**config.mk**
```make
export PLATFORM = ihp-sg13g2
export DESIGN_NAME = pu_feeder_flat
export DESIGN_NICKNAME = d
export VERILOG_FILES = /design/src/rtl/pu_feeder_if.sv /design/src/rtl/pu_feeder.sv /design/src/flat_wrapper.sv
export SDC_FILE = /design/constraint.sdc
export NUM_CORES = 1
export LEC_CHECK = 0
export ABC_AREA = 0
export BUFFER_PORTS_ARGS = -buffer_cell sg13g2_buf_4
export CAP_MARGIN = 20
export CORE_MARGIN = 17
export CORE_UTILIZATION = 30
export CTS_BUF_LIST = sg13g2_buf_16
export DETAILED_ROUTE_END_ITERATION = 8
export PLACE_DENSITY = 0.44
export SYNTH_ARGS = -nofsm -noshare
export SYNTH_HDL_FRONTEND = slang
export SYNTH_SLANG_ARGS = --single-unit
export TNS_END_PERCENT = 1
```
**constraint.sdc**
```tcl
create_clock -name clk -period 2.5 [get_ports clk]
set_input_delay 0.125 -clock clk [delete_from_list [all_inputs] [get_ports clk]]
set_output_delay 0.125 -clock clk [all_outputs]
set_load 0.05 [all_outputs]
```
**src/rtl/pu_feeder_if.sv**
```systemverilog
// Operand stream into the feeder, plus the lane/strobe bundle it presents to the 4-lane PU.
interface pu_feeder_if #(
    parameter int DATA_W = 32
);
    logic                     in_valid;
    logic                     in_ready;
    logic signed [DATA_W-1:0] in_a;
    logic signed [DATA_W-1:0] in_w;
    logic                     in_last;
    logic signed [DATA_W-1:0] a1;
    logic signed [DATA_W-1:0] a2;
    logic signed [DATA_W-1:0] a3;
    logic signed [DATA_W-1:0] a4;
    logic signed [DATA_W-1:0] w1;
    logic signed [DATA_W-1:0] w2;
    logic signed [DATA_W-1:0] w3;
    logic signed [DATA_W-1:0] w4;
    logic                     pu_valid;
    logic                     pu_last;
    logic                     res_valid;
    logic                     res_last;

    // The source/PU side of the feeder.
    modport master (
        output in_valid, in_a, in_w, in_last,
        input  in_ready, a1, a2, a3, a4, w1, w2, w3, w4,
        input  pu_valid, pu_last, res_valid, res_last
    );

    modport slave (
        input  in_valid, in_a, in_w, in_last,
        output in_ready, a1, a2, a3, a4, w1, w2, w3, w4,
        output pu_valid, pu_last, res_valid, res_last
    );
endinterface

```
**src/rtl/pu_feeder.sv**
```systemverilog
// Packs a serial (activation, weight) stream into 4-lane groups for the PU and
// tracks, through a delay line, the cycle in which the PU result is valid.
module pu_feeder #(
    parameter int DATA_W     = 32,
    parameter int PU_LATENCY = 2
) (
    input  logic       clk,
    input  logic       rst,
    pu_feeder_if.slave bus
);
    typedef enum logic [0:0] {
        FILL  = 1'b0,
        DRAIN = 1'b1
    } state_t;

    state_t                   state;
    state_t                   state_nxt;
    logic [1:0]               idx;
    logic signed [DATA_W-1:0] stg_a [3];
    logic signed [DATA_W-1:0] stg_w [3];
    logic signed [DATA_W-1:0] lane_a_p0 [4];
    logic signed [DATA_W-1:0] lane_w_p0 [4];
    logic                     vld_p0;
    logic                     last_p0;
    logic [PU_LATENCY-1:0]    vld_dly;
    logic [PU_LATENCY-1:0]    last_dly;
    logic                     fill_ready;
    logic                     accept;
    logic                     issue;
    logic                     res_last_int;

    // Lanes below the slot index come from staging, the slot lane takes the
    // incoming pair, and higher lanes are zeroed so they add nothing to the sum.
    function automatic logic signed [DATA_W-1:0] lane_sel(
        input logic [1:0]               lane,
        input logic [1:0]               cnt,
        input logic signed [DATA_W-1:0] staged,
        input logic signed [DATA_W-1:0] incoming
    );
        if (lane < cnt) begin
            return staged;
        end else if (lane == cnt) begin
            return incoming;
        end
        return '0;
    endfunction

    always_ff @(posedge clk or negedge rst) begin
        if (!rst) begin
            state <= FILL;
        end else begin
            state <= state_nxt;
        end
    end

    always_comb begin
        state_nxt  = state;
        fill_ready = 1'b0;
        accept     = 1'b0;
        issue      = 1'b0;
        unique case (state)
            FILL: begin
                fill_ready = 1'b1;
                accept     = bus.in_valid;
                issue      = bus.in_valid && ((idx == 2'd3) || bus.in_last);
                if (issue && bus.in_last) begin
                    state_nxt = DRAIN;
                end
            end
            DRAIN: begin
                if (res_last_int) begin
                    state_nxt = FILL;
                end
            end
            default: state_nxt = FILL;
        endcase
    end

    // Stage p0: staging slots and the registered PU operand lanes.
    always_ff @(posedge clk or negedge rst) begin
        if (!rst) begin
            idx     <= '0;
            vld_p0  <= 1'b0;
            last_p0 <= 1'b0;
            for (int i = 0; i < 3; i++) begin
                stg_a[i] <= '0;
                stg_w[i] <= '0;
            end
            for (int i = 0; i < 4; i++) begin
                lane_a_p0[i] <= '0;
                lane_w_p0[i] <= '0;
            end
        end else begin
            vld_p0  <= issue;
            last_p0 <= issue & bus.in_last;
            if (issue) begin
                idx <= '0;
                for (int j = 0; j < 3; j++) begin
                    lane_a_p0[j] <= lane_sel(2'(j), idx, stg_a[j], bus.in_a);
                    lane_w_p0[j] <= lane_sel(2'(j), idx, stg_w[j], bus.in_w);
                end
                lane_a_p0[3] <= lane_sel(2'd3, idx, '0, bus.in_a);
                lane_w_p0[3] <= lane_sel(2'd3, idx, '0, bus.in_w);
            end else if (accept) begin
                stg_a[idx] <= bus.in_a;
                stg_w[idx] <= bus.in_w;
                idx        <= idx + 2'd1;
            end
        end
    end

    // Stages p1..pN: valid/last follow the operands through the PU registers.
    always_ff @(posedge clk or negedge rst) begin
        if (!rst) begin
            vld_dly  <= '0;
            last_dly <= '0;
        end else begin
            vld_dly[0]  <= vld_p0;
            last_dly[0] <= last_p0;
            for (int i = 1; i < PU_LATENCY; i++) begin
                vld_dly[i]  <= vld_dly[i-1];
                last_dly[i] <= last_dly[i-1];
            end
        end
    end

    assign res_last_int  = vld_dly[PU_LATENCY-1] & last_dly[PU_LATENCY-1];

    assign bus.in_ready  = fill_ready & rst;
    assign bus.a1        = lane_a_p0[0];
    assign bus.a2        = lane_a_p0[1];
    assign bus.a3        = lane_a_p0[2];
    assign bus.a4        = lane_a_p0[3];
    assign bus.w1        = lane_w_p0[0];
    assign bus.w2        = lane_w_p0[1];
    assign bus.w3        = lane_w_p0[2];
    assign bus.w4        = lane_w_p0[3];
    assign bus.pu_valid  = vld_p0;
    assign bus.pu_last   = last_p0;
    assign bus.res_valid = vld_dly[PU_LATENCY-1];
    assign bus.res_last  = res_last_int;
endmodule

```
**src/flat_wrapper.sv**
```systemverilog
// flat-port wrapper written by rule: the top's interface ports become plain ports
module pu_feeder_flat 
#(
    parameter int DATA_W     = 32,
    parameter int PU_LATENCY = 2
)
  (clk, rst, bus_in_valid, bus_in_a, bus_in_w, bus_in_last, bus_in_ready, bus_a1, bus_a2, bus_a3, bus_a4, bus_w1, bus_w2, bus_w3, bus_w4, bus_pu_valid, bus_pu_last, bus_res_valid, bus_res_last);
  pu_feeder_if #(.DATA_W(DATA_W)) bus_i ();
  input  logic clk;
  input  logic rst;
  input wire logic [$bits(bus_i.in_valid)-1:0] bus_in_valid;
  input wire logic [$bits(bus_i.in_a)-1:0] bus_in_a;
  input wire logic [$bits(bus_i.in_w)-1:0] bus_in_w;
  input wire logic [$bits(bus_i.in_last)-1:0] bus_in_last;
  output wire logic [$bits(bus_i.in_ready)-1:0] bus_in_ready;
  output wire logic [$bits(bus_i.a1)-1:0] bus_a1;
  output wire logic [$bits(bus_i.a2)-1:0] bus_a2;
  output wire logic [$bits(bus_i.a3)-1:0] bus_a3;
  output wire logic [$bits(bus_i.a4)-1:0] bus_a4;
  output wire logic [$bits(bus_i.w1)-1:0] bus_w1;
  output wire logic [$bits(bus_i.w2)-1:0] bus_w2;
  output wire logic [$bits(bus_i.w3)-1:0] bus_w3;
  output wire logic [$bits(bus_i.w4)-1:0] bus_w4;
  output wire logic [$bits(bus_i.pu_valid)-1:0] bus_pu_valid;
  output wire logic [$bits(bus_i.pu_last)-1:0] bus_pu_last;
  output wire logic [$bits(bus_i.res_valid)-1:0] bus_res_valid;
  output wire logic [$bits(bus_i.res_last)-1:0] bus_res_last;
  assign bus_i.in_valid = bus_in_valid;
  assign bus_i.in_a = bus_in_a;
  assign bus_i.in_w = bus_in_w;
  assign bus_i.in_last = bus_in_last;
  assign bus_in_ready = bus_i.in_ready;
  assign bus_a1 = bus_i.a1;
  assign bus_a2 = bus_i.a2;
  assign bus_a3 = bus_i.a3;
  assign bus_a4 = bus_i.a4;
  assign bus_w1 = bus_i.w1;
  assign bus_w2 = bus_i.w2;
  assign bus_w3 = bus_i.w3;
  assign bus_w4 = bus_i.w4;
  assign bus_pu_valid = bus_i.pu_valid;
  assign bus_pu_last = bus_i.pu_last;
  assign bus_res_valid = bus_i.res_valid;
  assign bus_res_last = bus_i.res_last;
  pu_feeder #(.DATA_W(DATA_W), .PU_LATENCY(PU_LATENCY)) u_core (.clk(clk), .rst(rst), .bus(bus_i));
endmodule
```
==> results of run 1 <==
## per-layer routing
layer   vias to the layer above  GRT usage [%]  share of wire (%)
Metal1                     6932              -                  -
Metal5                        -              0                  0
Metal2                     6244           16.9                 51
Metal3                       61           13.0                 48
Metal4                        0              0               0.51
## cell usage after synthesis, types with 2 or more instances
cell type,count
nand3_1,65
nor4_2,2
buf_1,84
mux2_1,512
nand2_1,130
o21ai_1,130
buf_4,32
inv_1,67
nor2_2,2
buf_2,32
nor2b_1,2
dfrbpq_1,457
nand2b_1,2
buf_8,27
and2_1,66
## registers in the layout, indices dropped and copies added (netlist names)
register,cells
u_core.bus.pu_valid,1
u_core.idx,2
u_core.bus.a3,32
u_core.bus.a4,32
u_core.bus.w2,32
u_core.bus.a2,32
u_core.stg_w,96
u_core.state,1
u_core.vld_dly,2
u_core.bus.w3,32
u_core.stg_a,96
u_core.bus.a1,32
u_core.bus.w4,32
u_core.bus.pu_last,1
u_core.bus.w1,32
u_core.last_dly,2
## worst register-to-register path, stage delays in order, from the launching register on
cell and delay, ns:
dfrbpq_1 0.26, buf_1 0.21, buf_1 0.26, buf_1 0.20, buf_1 0.23, mux2_1 0.21
and2_1 0.08, mux2_1 0.11
## layout make-up
cell class,instances,area (µm²),area share (%)
sequential,457,22400,47.7
multi-input combinational,914,12700,27.1
timing repair buffer,638,7730,16.5
clock buffer,82,3720,7.92
inverter,67,365,0.777
clock inverter,1,5.44,0.0116
## worst max path at each step
stage / to / slack (ns) / from / depth (start not counted)
5_1_grt: u_core.bus.w3[15] / 0.56 / u_core.idx[0] / 7
6_report: u_core.bus.w3[11] / 0.80 / u_core.idx[0] / 7
2_1_floorplan: u_core.bus.w1[11] / 1.51 / u_core.state / 7
4_1_cts: u_core.bus.w3[11] / 0.74 / u_core.idx[0] / 7
3_5_place_dp: u_core.bus.w3[15] / 0.77 / u_core.idx[0] / 7
3_3_place_gp: u_core.bus.w1[21] / 0.81 / u_core.idx[1] / 6
## kinds of logic (layout without fill, tap and decap cells)
| logic type | count (synthesis) | count (layout) | synth area share (%) |
|---|---|---|---|
| AOI/OAI and AO/OA | 132 | 132 | 3.20 |
| DFF | 457 | 457 | 59.7 |
| muxes | 512 | 512 | 24.8 |
| and+or+nand+nor | 270 | 270 | 5.98 |
| buffers and inverters | 242 | 788 | 6.31 |
## through the flow
step	area, µm²	util, %	hold slack (ns)	instances	worst slack, ns
2_1_floorplan	37500	-	0.184	1613	1.51
4_1_cts	46900	37.8	0.109	2159	0.743
6_report	46900	37.8	0.155	2159	0.800
5_1_grt	46900	37.8	0.0853	2159	0.560
3_5_place_dp	42200	34.0	0.189	2011	0.770
3_3_place_gp	42200	34.0	0.188	2011	0.814
## report_power, final
part | switching [W] | internal, W | total (W)
logic | 0.00458 | 0.00382 | 0.00840
registers | 0.00116 | 0.0137 | 0.0149
clock network | 0.00233 | 0.00476 | 0.00710
total | 0.00807 | 0.0223 | 0.0304
==> results.txt, run 1 <==
DRC viols: 0
RR Startpoint: u_core.idx[0]
Hold buffers post-CTS: 65
Critical path, cell by cell: buf_1 -> buf_1 -> buf_1 -> buf_1 -> mux2_1 -> and2_1 -> mux2_1
Post-synth top flop: dfrbpq_1
DRT iter0 DRCs: 479
Worst-skew pair later-pin latency: 0.34 ns
Syn avg cell area: 23.2 µm²
Max-fanout violation count: 1
Metal3 routed WL: 41,300 µm
HPWL Detailed: 65,700 µm
Hold Path Origin: bus_in_valid
Top cell by count, worst path: buf_1
Setup TNS: 0 ns
CP max FO: 8
Cell Area, Synth: 37,500 µm²
WL Metal2: 44,000 µm
Slew Limit Fails: 0
Vias in the first global route: 15,100
Register area share after synthesis: 59.7%
RSZ-0062 raised after global routing: no
CP max stage delay: 0.26 ns
Pwr per Cell Area: 648 nW/µm²
Hold Path End: u_core.idx[1]
Drt pass-1 iters: 4
Gate Count Post-Synth: 1,613
Min cycle time layout: 1.70 ns
CTS resizes: 0
I/O Pins: 329
Synth warn: 1
Diode count: 0
Status: complete, but fails checks
ANT nets after route: 0
Filler cell count: 7,455
Die width: 387 µm
Leak: 5200 nW
Cell taking the most area after synthesis: dfrbpq_1
Crit path buf inv count: 4
Critical path class: reg2reg
Worst-Margin Slew: 0.515 ns
First-pass GRT wire length: 125,000 µm
# nets final: 2,221
Worst min path class: in2reg
Failing checks: max-fanout violations
Most frequent cells in the layout: mux2_1, dfrbpq_1, buf_4, buf_1
CTS tree: done
Routed vias/inst: 6.13
CTS Buf Count: 75
Type of element capturing the critical path: flip-flop
N_taps: 0
GP Congestion: 0.537
Buffers on Ports: 328
Share of post-route cells with drive strength above 1: 20.5%
CTS Sinks: 457
Detailed-route wire length per cell: 39.7 µm
Post-CTS setup repair buffer count: 0
Req. time, crit path: 2.70 ns
Worst vdd ir: 8000 µV
Initial Util: 30.2%
Drt total wl: 85,700 µm
Unique masters post-synth: 18
Mapped Nets: 1,681
Yosys reg bits: 457
Die footprint: 150,000 µm²
Grt ovf: 0
Top cell type's share of synthesized area: 59.7%
Pin count of the biggest net entering global routing: 17
Clock buffer depth: 3
Clock root buffer: buf_16
Reg2reg setup slack: 0.80 ns
Slew headroom: 79.4%
Top post-synthesis cells by area: dfrbpq_1, mux2_1, o21ai_1
Tot Pwr: 0.0304 W
Hold Vio Cnt, Final: 0
Fmax: 0.588 GHz
Max-cap viol count: 0
Worst path slowest cell: dfrbpq_1
Hold Crit Depth: 4
CP startpoint kind: flip-flop
Metal4 wire len: 433 µm
Depth of the CTS H-tree: 4
Die H: 387 µm
Skew final: 0.0216 ns
Worst Reg-to-Reg Cells: 7
Core ar.: 124,000 µm²
Area Overhead vs Synth: 25.2%
Tot GR Track Use: 7.40%
Initial antenna violation count: 0
Part of the cycle the worst path needs: 68.0%
Clk slew on worst S/H paths: 0.02 ns
Vias: 13,200
Final setup fails: 0
Worst R2R End: u_core.bus.w3[11]
CP delay by family, top: buffers and inverters
Most common cell after layout, fill and taps aside: mux2_1
Worst Path Arrival: 1.90 ns
Rows: 93
Power figures use the tool's default switching activity.
==> inputs of run 2 (changes only) <==
==> constraint.sdc (replaced) <==
create_clock -name clk -period 1.75 [get_ports clk]
set_input_delay 0.0875 -clock clk [delete_from_list [all_inputs] [get_ports clk]]
set_output_delay 0.0875 -clock clk [all_outputs]
set_load 0.05 [all_outputs]
==> results.txt, run 2 (synthesis gave the netlist of run 1 again) <==
Drt pass-1 iters: 4 (unchanged)
HPWL Detailed: 66,500 µm (was 65,700 µm)
RSZ-0062 raised after global routing: no (unchanged)
Failing checks: max-fanout violations (unchanged)
Die H: 387 µm (unchanged)
Drt total wl: 86,100 µm (was 85,700 µm)
CP max FO: 8 (unchanged)
Initial antenna violation count: 0 (unchanged)
Part of the cycle the worst path needs: 84.5% (was 68.0%)
DRC viols: 0 (unchanged)
Worst-Margin Slew: 0.285 ns (was 0.515 ns)
Critical path, cell by cell: buf_1 -> buf_1 -> buf_1 -> mux2_1 -> and2_1 -> mux2_1 (was buf_1 -> buf_1 -> buf_1 -> buf_1 -> mux2_1 -> and2_1 -> mux2_1)
Setup TNS: 0 ns (unchanged)
Clk slew on worst S/H paths: 0.03 ns (was 0.02 ns)
Top flop regs: u_core.stg_a x96, u_core.stg_w x96 (unchanged)
Initial Util: 30.2% (unchanged)
Final WS setup: 0.271 ns (was 0.800 ns)
Diode count: 0 (unchanged)
Area Overhead vs Synth: 26.1% (was 25.2%)
Tot GR Track Use: 7.43% (was 7.40%)
CTS Buf Count: 75 (unchanged)
Final setup fails: 0 (unchanged)
CP delay by family, top: buffers and inverters (unchanged)
Min cycle time layout: 1.48 ns (was 1.70 ns)
I/O Pins: 329 (unchanged)
Detailed-route wire length per cell: 39.3 µm (was 39.7 µm)
Share of post-route cells with drive strength above 1: 21.1% (was 20.5%)
Clock buffer depth: 3 (unchanged)
Reg power frac: 48.8% (was 49.0%)
Worst Path Arrival: 1.68 ns (was 1.90 ns)
Clk pwr share: 23.4% (was 23.3%)
Rows: 93 (unchanged)
Fmax: 0.676 GHz (was 0.588 GHz)
CP startpoint kind: flip-flop (unchanged)
N_taps: 0 (unchanged)
Sw Pwr: 0.0116 W (was 0.00807 W)
Status: complete, but fails checks (unchanged)
Grt ovf: 0 (unchanged)
Type of element capturing the critical path: flip-flop (unchanged)
CTS tree: done (unchanged)
Clock root buffer: buf_16 (unchanged)
Worst-skew pair later-pin latency: 0.33 ns (was 0.34 ns)
Pwr per Cell Area: 922 nW/µm² (was 648 nW/µm²)
Most common cell after layout, fill and taps aside: mux2_1 (unchanged)
Core ar.: 124,000 µm² (unchanged)
ANT nets after route: 0 (unchanged)
Top cell by count, worst path: buf_1 (unchanged)
Max-fanout violation count: 1 (unchanged)
CP max stage delay: 0.27 ns (was 0.26 ns)
Die footprint: 150,000 µm² (unchanged)
# nets final: 2,251 (was 2,221)
Worst path slowest cell: dfrbpq_1 (unchanged)
Most frequent cells in the layout: mux2_1, dfrbpq_1, buf_4, buf_1 (unchanged)
Skew final: 0.0166 ns (was 0.0216 ns)
First-pass GRT wire length: 125,000 µm (about the same)
Slew Limit Fails: 0 (unchanged)
Finished Core Util: 38.1% (was 37.8%)
Pin count of the biggest net entering global routing: 17 (unchanged)
Vias: 13,300 (was 13,200)
Vias in the first global route: 15,200 (was 15,100)
Filler cell count: 7,424 (was 7,455)
Internal power: 0.0320 W (was 0.0223 W)
Logic pwr share: 27.8% (was 27.6%)
Req. time, crit path: 1.96 ns (was 2.70 ns)
Critical path class: reg2reg (unchanged)
Leak: 5190 nW (was 5200 nW)
Slew headroom: 88.6% (was 79.4%)
Hold Vio Cnt, Final: 0 (unchanged)
DRT iter0 DRCs: 493 (was 479)
GP Congestion: 0.532 (was 0.537)
Routed vias/inst: 6.05 (was 6.13)
Dpl ws: 0.0912 ns (was 0.770 ns)
CTS resizes: 0 (unchanged)
Buffers on Ports: 328 (unchanged)
Placed Area: 42,500 µm² (was 42,200 µm²)
Max-cap viol count: 0 (unchanged)
Depth of the CTS H-tree: 4 (unchanged)
Number of cells on the critical path: 6 (was 7)
Crit path buf inv count: 3 (was 4)
Finished Cell Area: 47,300 µm² (was 46,900 µm²)
Net Sw Frac: 26.5% (about the same)
Hold WS: 0.127 ns (was 0.155 ns)
Worst min path class: in2async (was in2reg)
Die width: 387 µm (unchanged)
CTS Sinks: 457 (unchanged)
Worst Reg-to-Reg Cells: 6 (was 7)
Worst vdd ir: 31,400 µV (was 8000 µV)
==> run 2: changes by cell type in the layout (fill, tap and decap cells not counted), sizes merged <==
cell / change
buf: +30
==> run 2: metrics by stage <==
stage | power (W) | std cells
2_1_floorplan | 0.0289 | 1613
3_3_place_gp | 0.0337 | 2039
3_5_place_dp | 0.0337 | 2039
4_1_cts | 0.0440 | 2187
5_1_grt | 0.0453 | 2189
6_report | 0.0436 | 2189
==> run 2: path summary, 6_finish.rpt <==
path,from,endpoint,slack (ns)
worst min register to register,u_core.vld_dly[0],u_core.vld_dly[1],0.19
worst max register to register,u_core.idx[0],u_core.bus.w3[11],0.27
max in group asynchronous,rst,u_core.bus.w2[21],1.03
min in group clk,bus_in_valid,u_core.idx[1],0.14
worst min-delay path,rst,u_core.bus.w1[29],0.13
worst max-delay path,u_core.idx[0],u_core.bus.w3[11],0.27
==> run 2: final cells by class <==
| class | count | area, µm² | area share, % |
|---|---|---|---|
| clock buffers | 82 | 3720 | 7.87 |
| multi-input cells | 914 | 12700 | 26.9 |
| inverters | 67 | 365 | 0.772 |
| flip-flops and latches | 457 | 22400 | 47.4 |
| repair buffers | 668 | 8060 | 17.1 |
| clock inverters | 1 | 5.44 | 0.0115 |
==> run 2: worst reg2reg max path: stages, from the launching register on <==
cell	delay, ns
dfrbpq_1	0.27
buf_1	0.22
buf_1	0.24
buf_1	0.25
mux2_1	0.21
and2_1	0.07
mux2_1	0.11
==> run 2: power by group through the flow <==
| stage | sequential, W | clock (W) | combinational, W |
|---|---|---|---|
| 2_1_floorplan | 0.0241 | 0 | 0.00477 |
| 4_1_cts | 0.0213 | 0.0103 | 0.0124 |
| 6_report | 0.0213 | 0.0102 | 0.0121 |
| 3_3_place_gp | 0.0214 | 0 | 0.0122 |
| 5_1_grt | 0.0216 | 0.0107 | 0.0130 |
| 3_5_place_dp | 0.0214 | 0 | 0.0123 |
==> run 2: per-layer routing <==
layer | routed length (µm) | vias to the layer above | part of all wire, % | global-route usage, %
Metal3 | 41200 | 67 | 48 | 13.1
Metal4 | 416 | 2 | 0.48 | 0
Metal1 | - | 6996 | - | -
Metal5 | 21 | - | 0.024 | 0
Metal2 | 44500 | 6188 | 52 | 16.9
==> run 2: what timing repair did <==
action / 4_1_cts / 5_1_grt
hold buffers: 65 / 0
setup endpoints to repair: 0 / 29
setup buffers: 0 / 2
hold endpoints to repair: 257 / 0
==> inputs of run 3 (changes only) <==
==> constraint.sdc (replaced) <==
create_clock -name clk -period 1.5 [get_ports clk]
set_input_delay 0.075 -clock clk [delete_from_list [all_inputs] [get_ports clk]]
set_output_delay 0.075 -clock clk [all_outputs]
set_load 0.05 [all_outputs]
==> results.txt, run 3 (synthesis gave the netlist of run 1 again) <==
Clock buffer depth: 3 (unchanged)
Pwr per Cell Area: 1070 nW/µm² (was 922 nW/µm²)
Clock root buffer: buf_16 (unchanged)
I/O Pins: 329 (unchanged)
WL Metal2: 45,100 µm (was 44,500 µm)
Clk slew on worst S/H paths: 0.02 ns (was 0.03 ns)
Detailed-route wire length per cell: 39.6 µm (was 39.3 µm)
Placed Cells: 2,041 (was 2,039)
Skew final: 0.0193 ns (was 0.0166 ns)
Max-fanout violation count: 1 (unchanged)
Filler cell count: 7,350 (was 7,424)
Critical path class: reg2reg (unchanged)
DRC viols: 0 (unchanged)
Die footprint: 150,000 µm² (unchanged)
Worst path slowest cell: dfrbpq_1 (unchanged)
Pin count of the biggest net entering global routing: 17 (unchanged)
Tot GR Track Use: 7.48% (was 7.43%)
Metal3 routed WL: 41,600 µm (was 41,200 µm)
Setup TNS: 0 ns (unchanged)
Most frequent cells in the layout: mux2_1, dfrbpq_1, buf_4, buf_1 (unchanged)
Register area: 22,400 µm² (unchanged)
CP startpoint kind: flip-flop (unchanged)
Metal3 Use GR: 13.1% (about the same)
Die H: 387 µm (unchanged)
Depth of the CTS H-tree: 4 (unchanged)
Type of element capturing the critical path: flip-flop (unchanged)
ANT nets after route: 0 (unchanged)
Fmax: 0.743 GHz (was 0.676 GHz)
Vias: 13,200 (was 13,300)
Rows: 93 (unchanged)
Leak: 5200 nW (was 5190 nW)
Metal4 wire len: 163 µm (was 416 µm)
Diode count: 0 (unchanged)
Buffers on Ports: 328 (unchanged)
Initial antenna violation count: 0 (unchanged)
CP delay by family, top: buffers and inverters (unchanged)
Metal2 Resource Use GR: 17.2% (was 16.9%)
Min cycle time layout: 1.35 ns (was 1.48 ns)
Hold Vio Cnt, Final: 0 (unchanged)
Grt ovf: 0 (unchanged)
Die width: 387 µm (unchanged)
RSZ-0062 raised after global routing: no (unchanged)
Drt total wl: 86,900 µm (was 86,100 µm)
HPWL Detailed: 66,600 µm (was 66,500 µm)
CTS tree: done (unchanged)
Slew headroom: 89.0% (was 88.6%)
Part of the cycle the worst path needs: 89.8% (was 84.5%)
Final setup fails: 0 (unchanged)
Metal4 Use GR: 0% (unchanged)
Worst-Margin Slew: 0.275 ns (was 0.285 ns)
Failing checks: max-fanout violations (unchanged)
Worst Reg-to-Reg Cells: 7 (was 6)
Hold Crit Depth: 4
Critical path, cell by cell: nand2b_1 -> nor2_2 -> buf_1 -> buf_8 -> buf_1 -> buf_1 -> mux2_1 (was buf_1 -> buf_1 -> buf_1 -> mux2_1 -> and2_1 -> mux2_1)
Top Usage Layer GRT: Metal2 (unchanged)
Worst-skew pair later-pin latency: 0.34 ns (was 0.33 ns)
CP max FO: 8 (unchanged)
Drt pass-1 iters: 4 (unchanged)
Area Overhead vs Synth: 26.8% (was 26.1%)
Vias in the first global route: 15,200 (about the same)
Slew Limit Fails: 0 (unchanged)
Most common cell after layout, fill and taps aside: mux2_1 (unchanged)
Top flop regs: u_core.stg_a x96, u_core.stg_w x96 (unchanged)
DRT iter0 DRCs: 486 (was 493)
Worst Path Arrival: 1.56 ns (was 1.68 ns)
CTS Sinks: 457 (unchanged)
First-pass GRT wire length: 126,000 µm (was 125,000 µm)
Fin cells: 2,192 (was 2,189)
Core ar.: 124,000 µm² (unchanged)
GP Congestion: 0.530 (was 0.532)
Max-cap viol count: 0 (unchanged)
Worst min path class: in2reg (was in2async)
# nets final: 2,254 (was 2,251)
Routed vias/inst: 6.04 (was 6.05)
Number of cells on the critical path: 7 (was 6)
CP max stage delay: 0.20 ns (was 0.27 ns)
Crit path buf inv count: 4 (was 3)
Multi-input logic area: 12,700 µm² (unchanged)
Worst vdd ir: 17,400 µV (was 31,400 µV)
Share of post-route cells with drive strength above 1: 22.6% (was 21.1%)
Req. time, crit path: 1.72 ns (was 1.96 ns)
Top cell by count, worst path: buf_1 (unchanged)
Initial Util: 30.2% (unchanged)
Status: complete, but fails checks (unchanged)
N_taps: 0 (unchanged)
CTS Buf Count: 75 (unchanged)
-- run 3: cell types whose count changed in the layout (fill, tap and decap cells not counted) --
cell / delta
dlygate4sd3_1: +1
buf_2: +19
buf_1: -31
buf_8: +9
buf_4: +5
-- run 3: tightest hold or removal path: stages --
cell	delay, ns
buf_4	0.07
nand2b_1	0.10
o21ai_1	0.09
nand2b_1	0.04
-- run 3: final timing paths --
kind                                    start                 end  slack [ns]
setup / recovery                 u_core.state   u_core.bus.a1[13]        0.15
hold / removal                   bus_in_valid       u_core.idx[1]         0.1
setup reg to reg                 u_core.state   u_core.bus.a1[13]        0.15
hold reg to reg            u_core.last_dly[0]  u_core.last_dly[1]        0.19
max in group asynchronous                 rst   u_core.bus.w1[23]        0.50
min in group asynchronous                 rst   u_core.bus.a3[12]        0.43
-- run 3: stage by stage --
stage	cell area, µm²	hold slack, ns	setup WS [ns]	power [W]	util (%)
after CTS	47500	0.0194	0.115	0.0515	38.3
after global routing	47500	0.00661	0.0173	0.0531	38.3
final	47500	0.0968	0.153	0.0510	38.3
after detailed placement	42700	0.184	0.127	0.0395	34.4
after global placement	42700	0.184	0.150	0.0395	34.4
after floorplan	37500	0.172	0.506	0.0337	-
-- run 3: area by class of cell --
cell class | count | share of cell area (%)
Sequential cell | 457 | 47.1
Multi-Input combinational cell | 914 | 26.8
Timing Repair Buffer | 671 | 17.5
Clock buffer | 82 | 7.83
Inverter | 67 | 0.768
Clock inverter | 1 | 0.0115
-- run 3: per-layer routing --
layer / vias up / share of wire (%)
Metal5: - / 0
Metal4: 0 / 0.19
Metal3: 32 / 48
Metal2: 6181 / 52
Metal1: 7024 / -
-- run 3: repair_timing --
| item | in CTS | in global routing |
|---|---|---|
| setup buffers | 0 | 2 |
| hold buffers | 65 | 1 |
| endpoints found under the setup margin | 0 | 4 |
| gates resized for setup | 0 | 1 |
| hold endpoints to repair | 259 | 2 |
-- run 3: where the power goes --
| group | switching, W | internal (W) | total (W) |
|---|---|---|---|
| registers | 0.00193 | 0.0229 | 0.0248 |
| clock network | 0.00390 | 0.00794 | 0.0118 |
| logic | 0.00770 | 0.00660 | 0.0143 |
| total | 0.0135 | 0.0375 | 0.0510 |
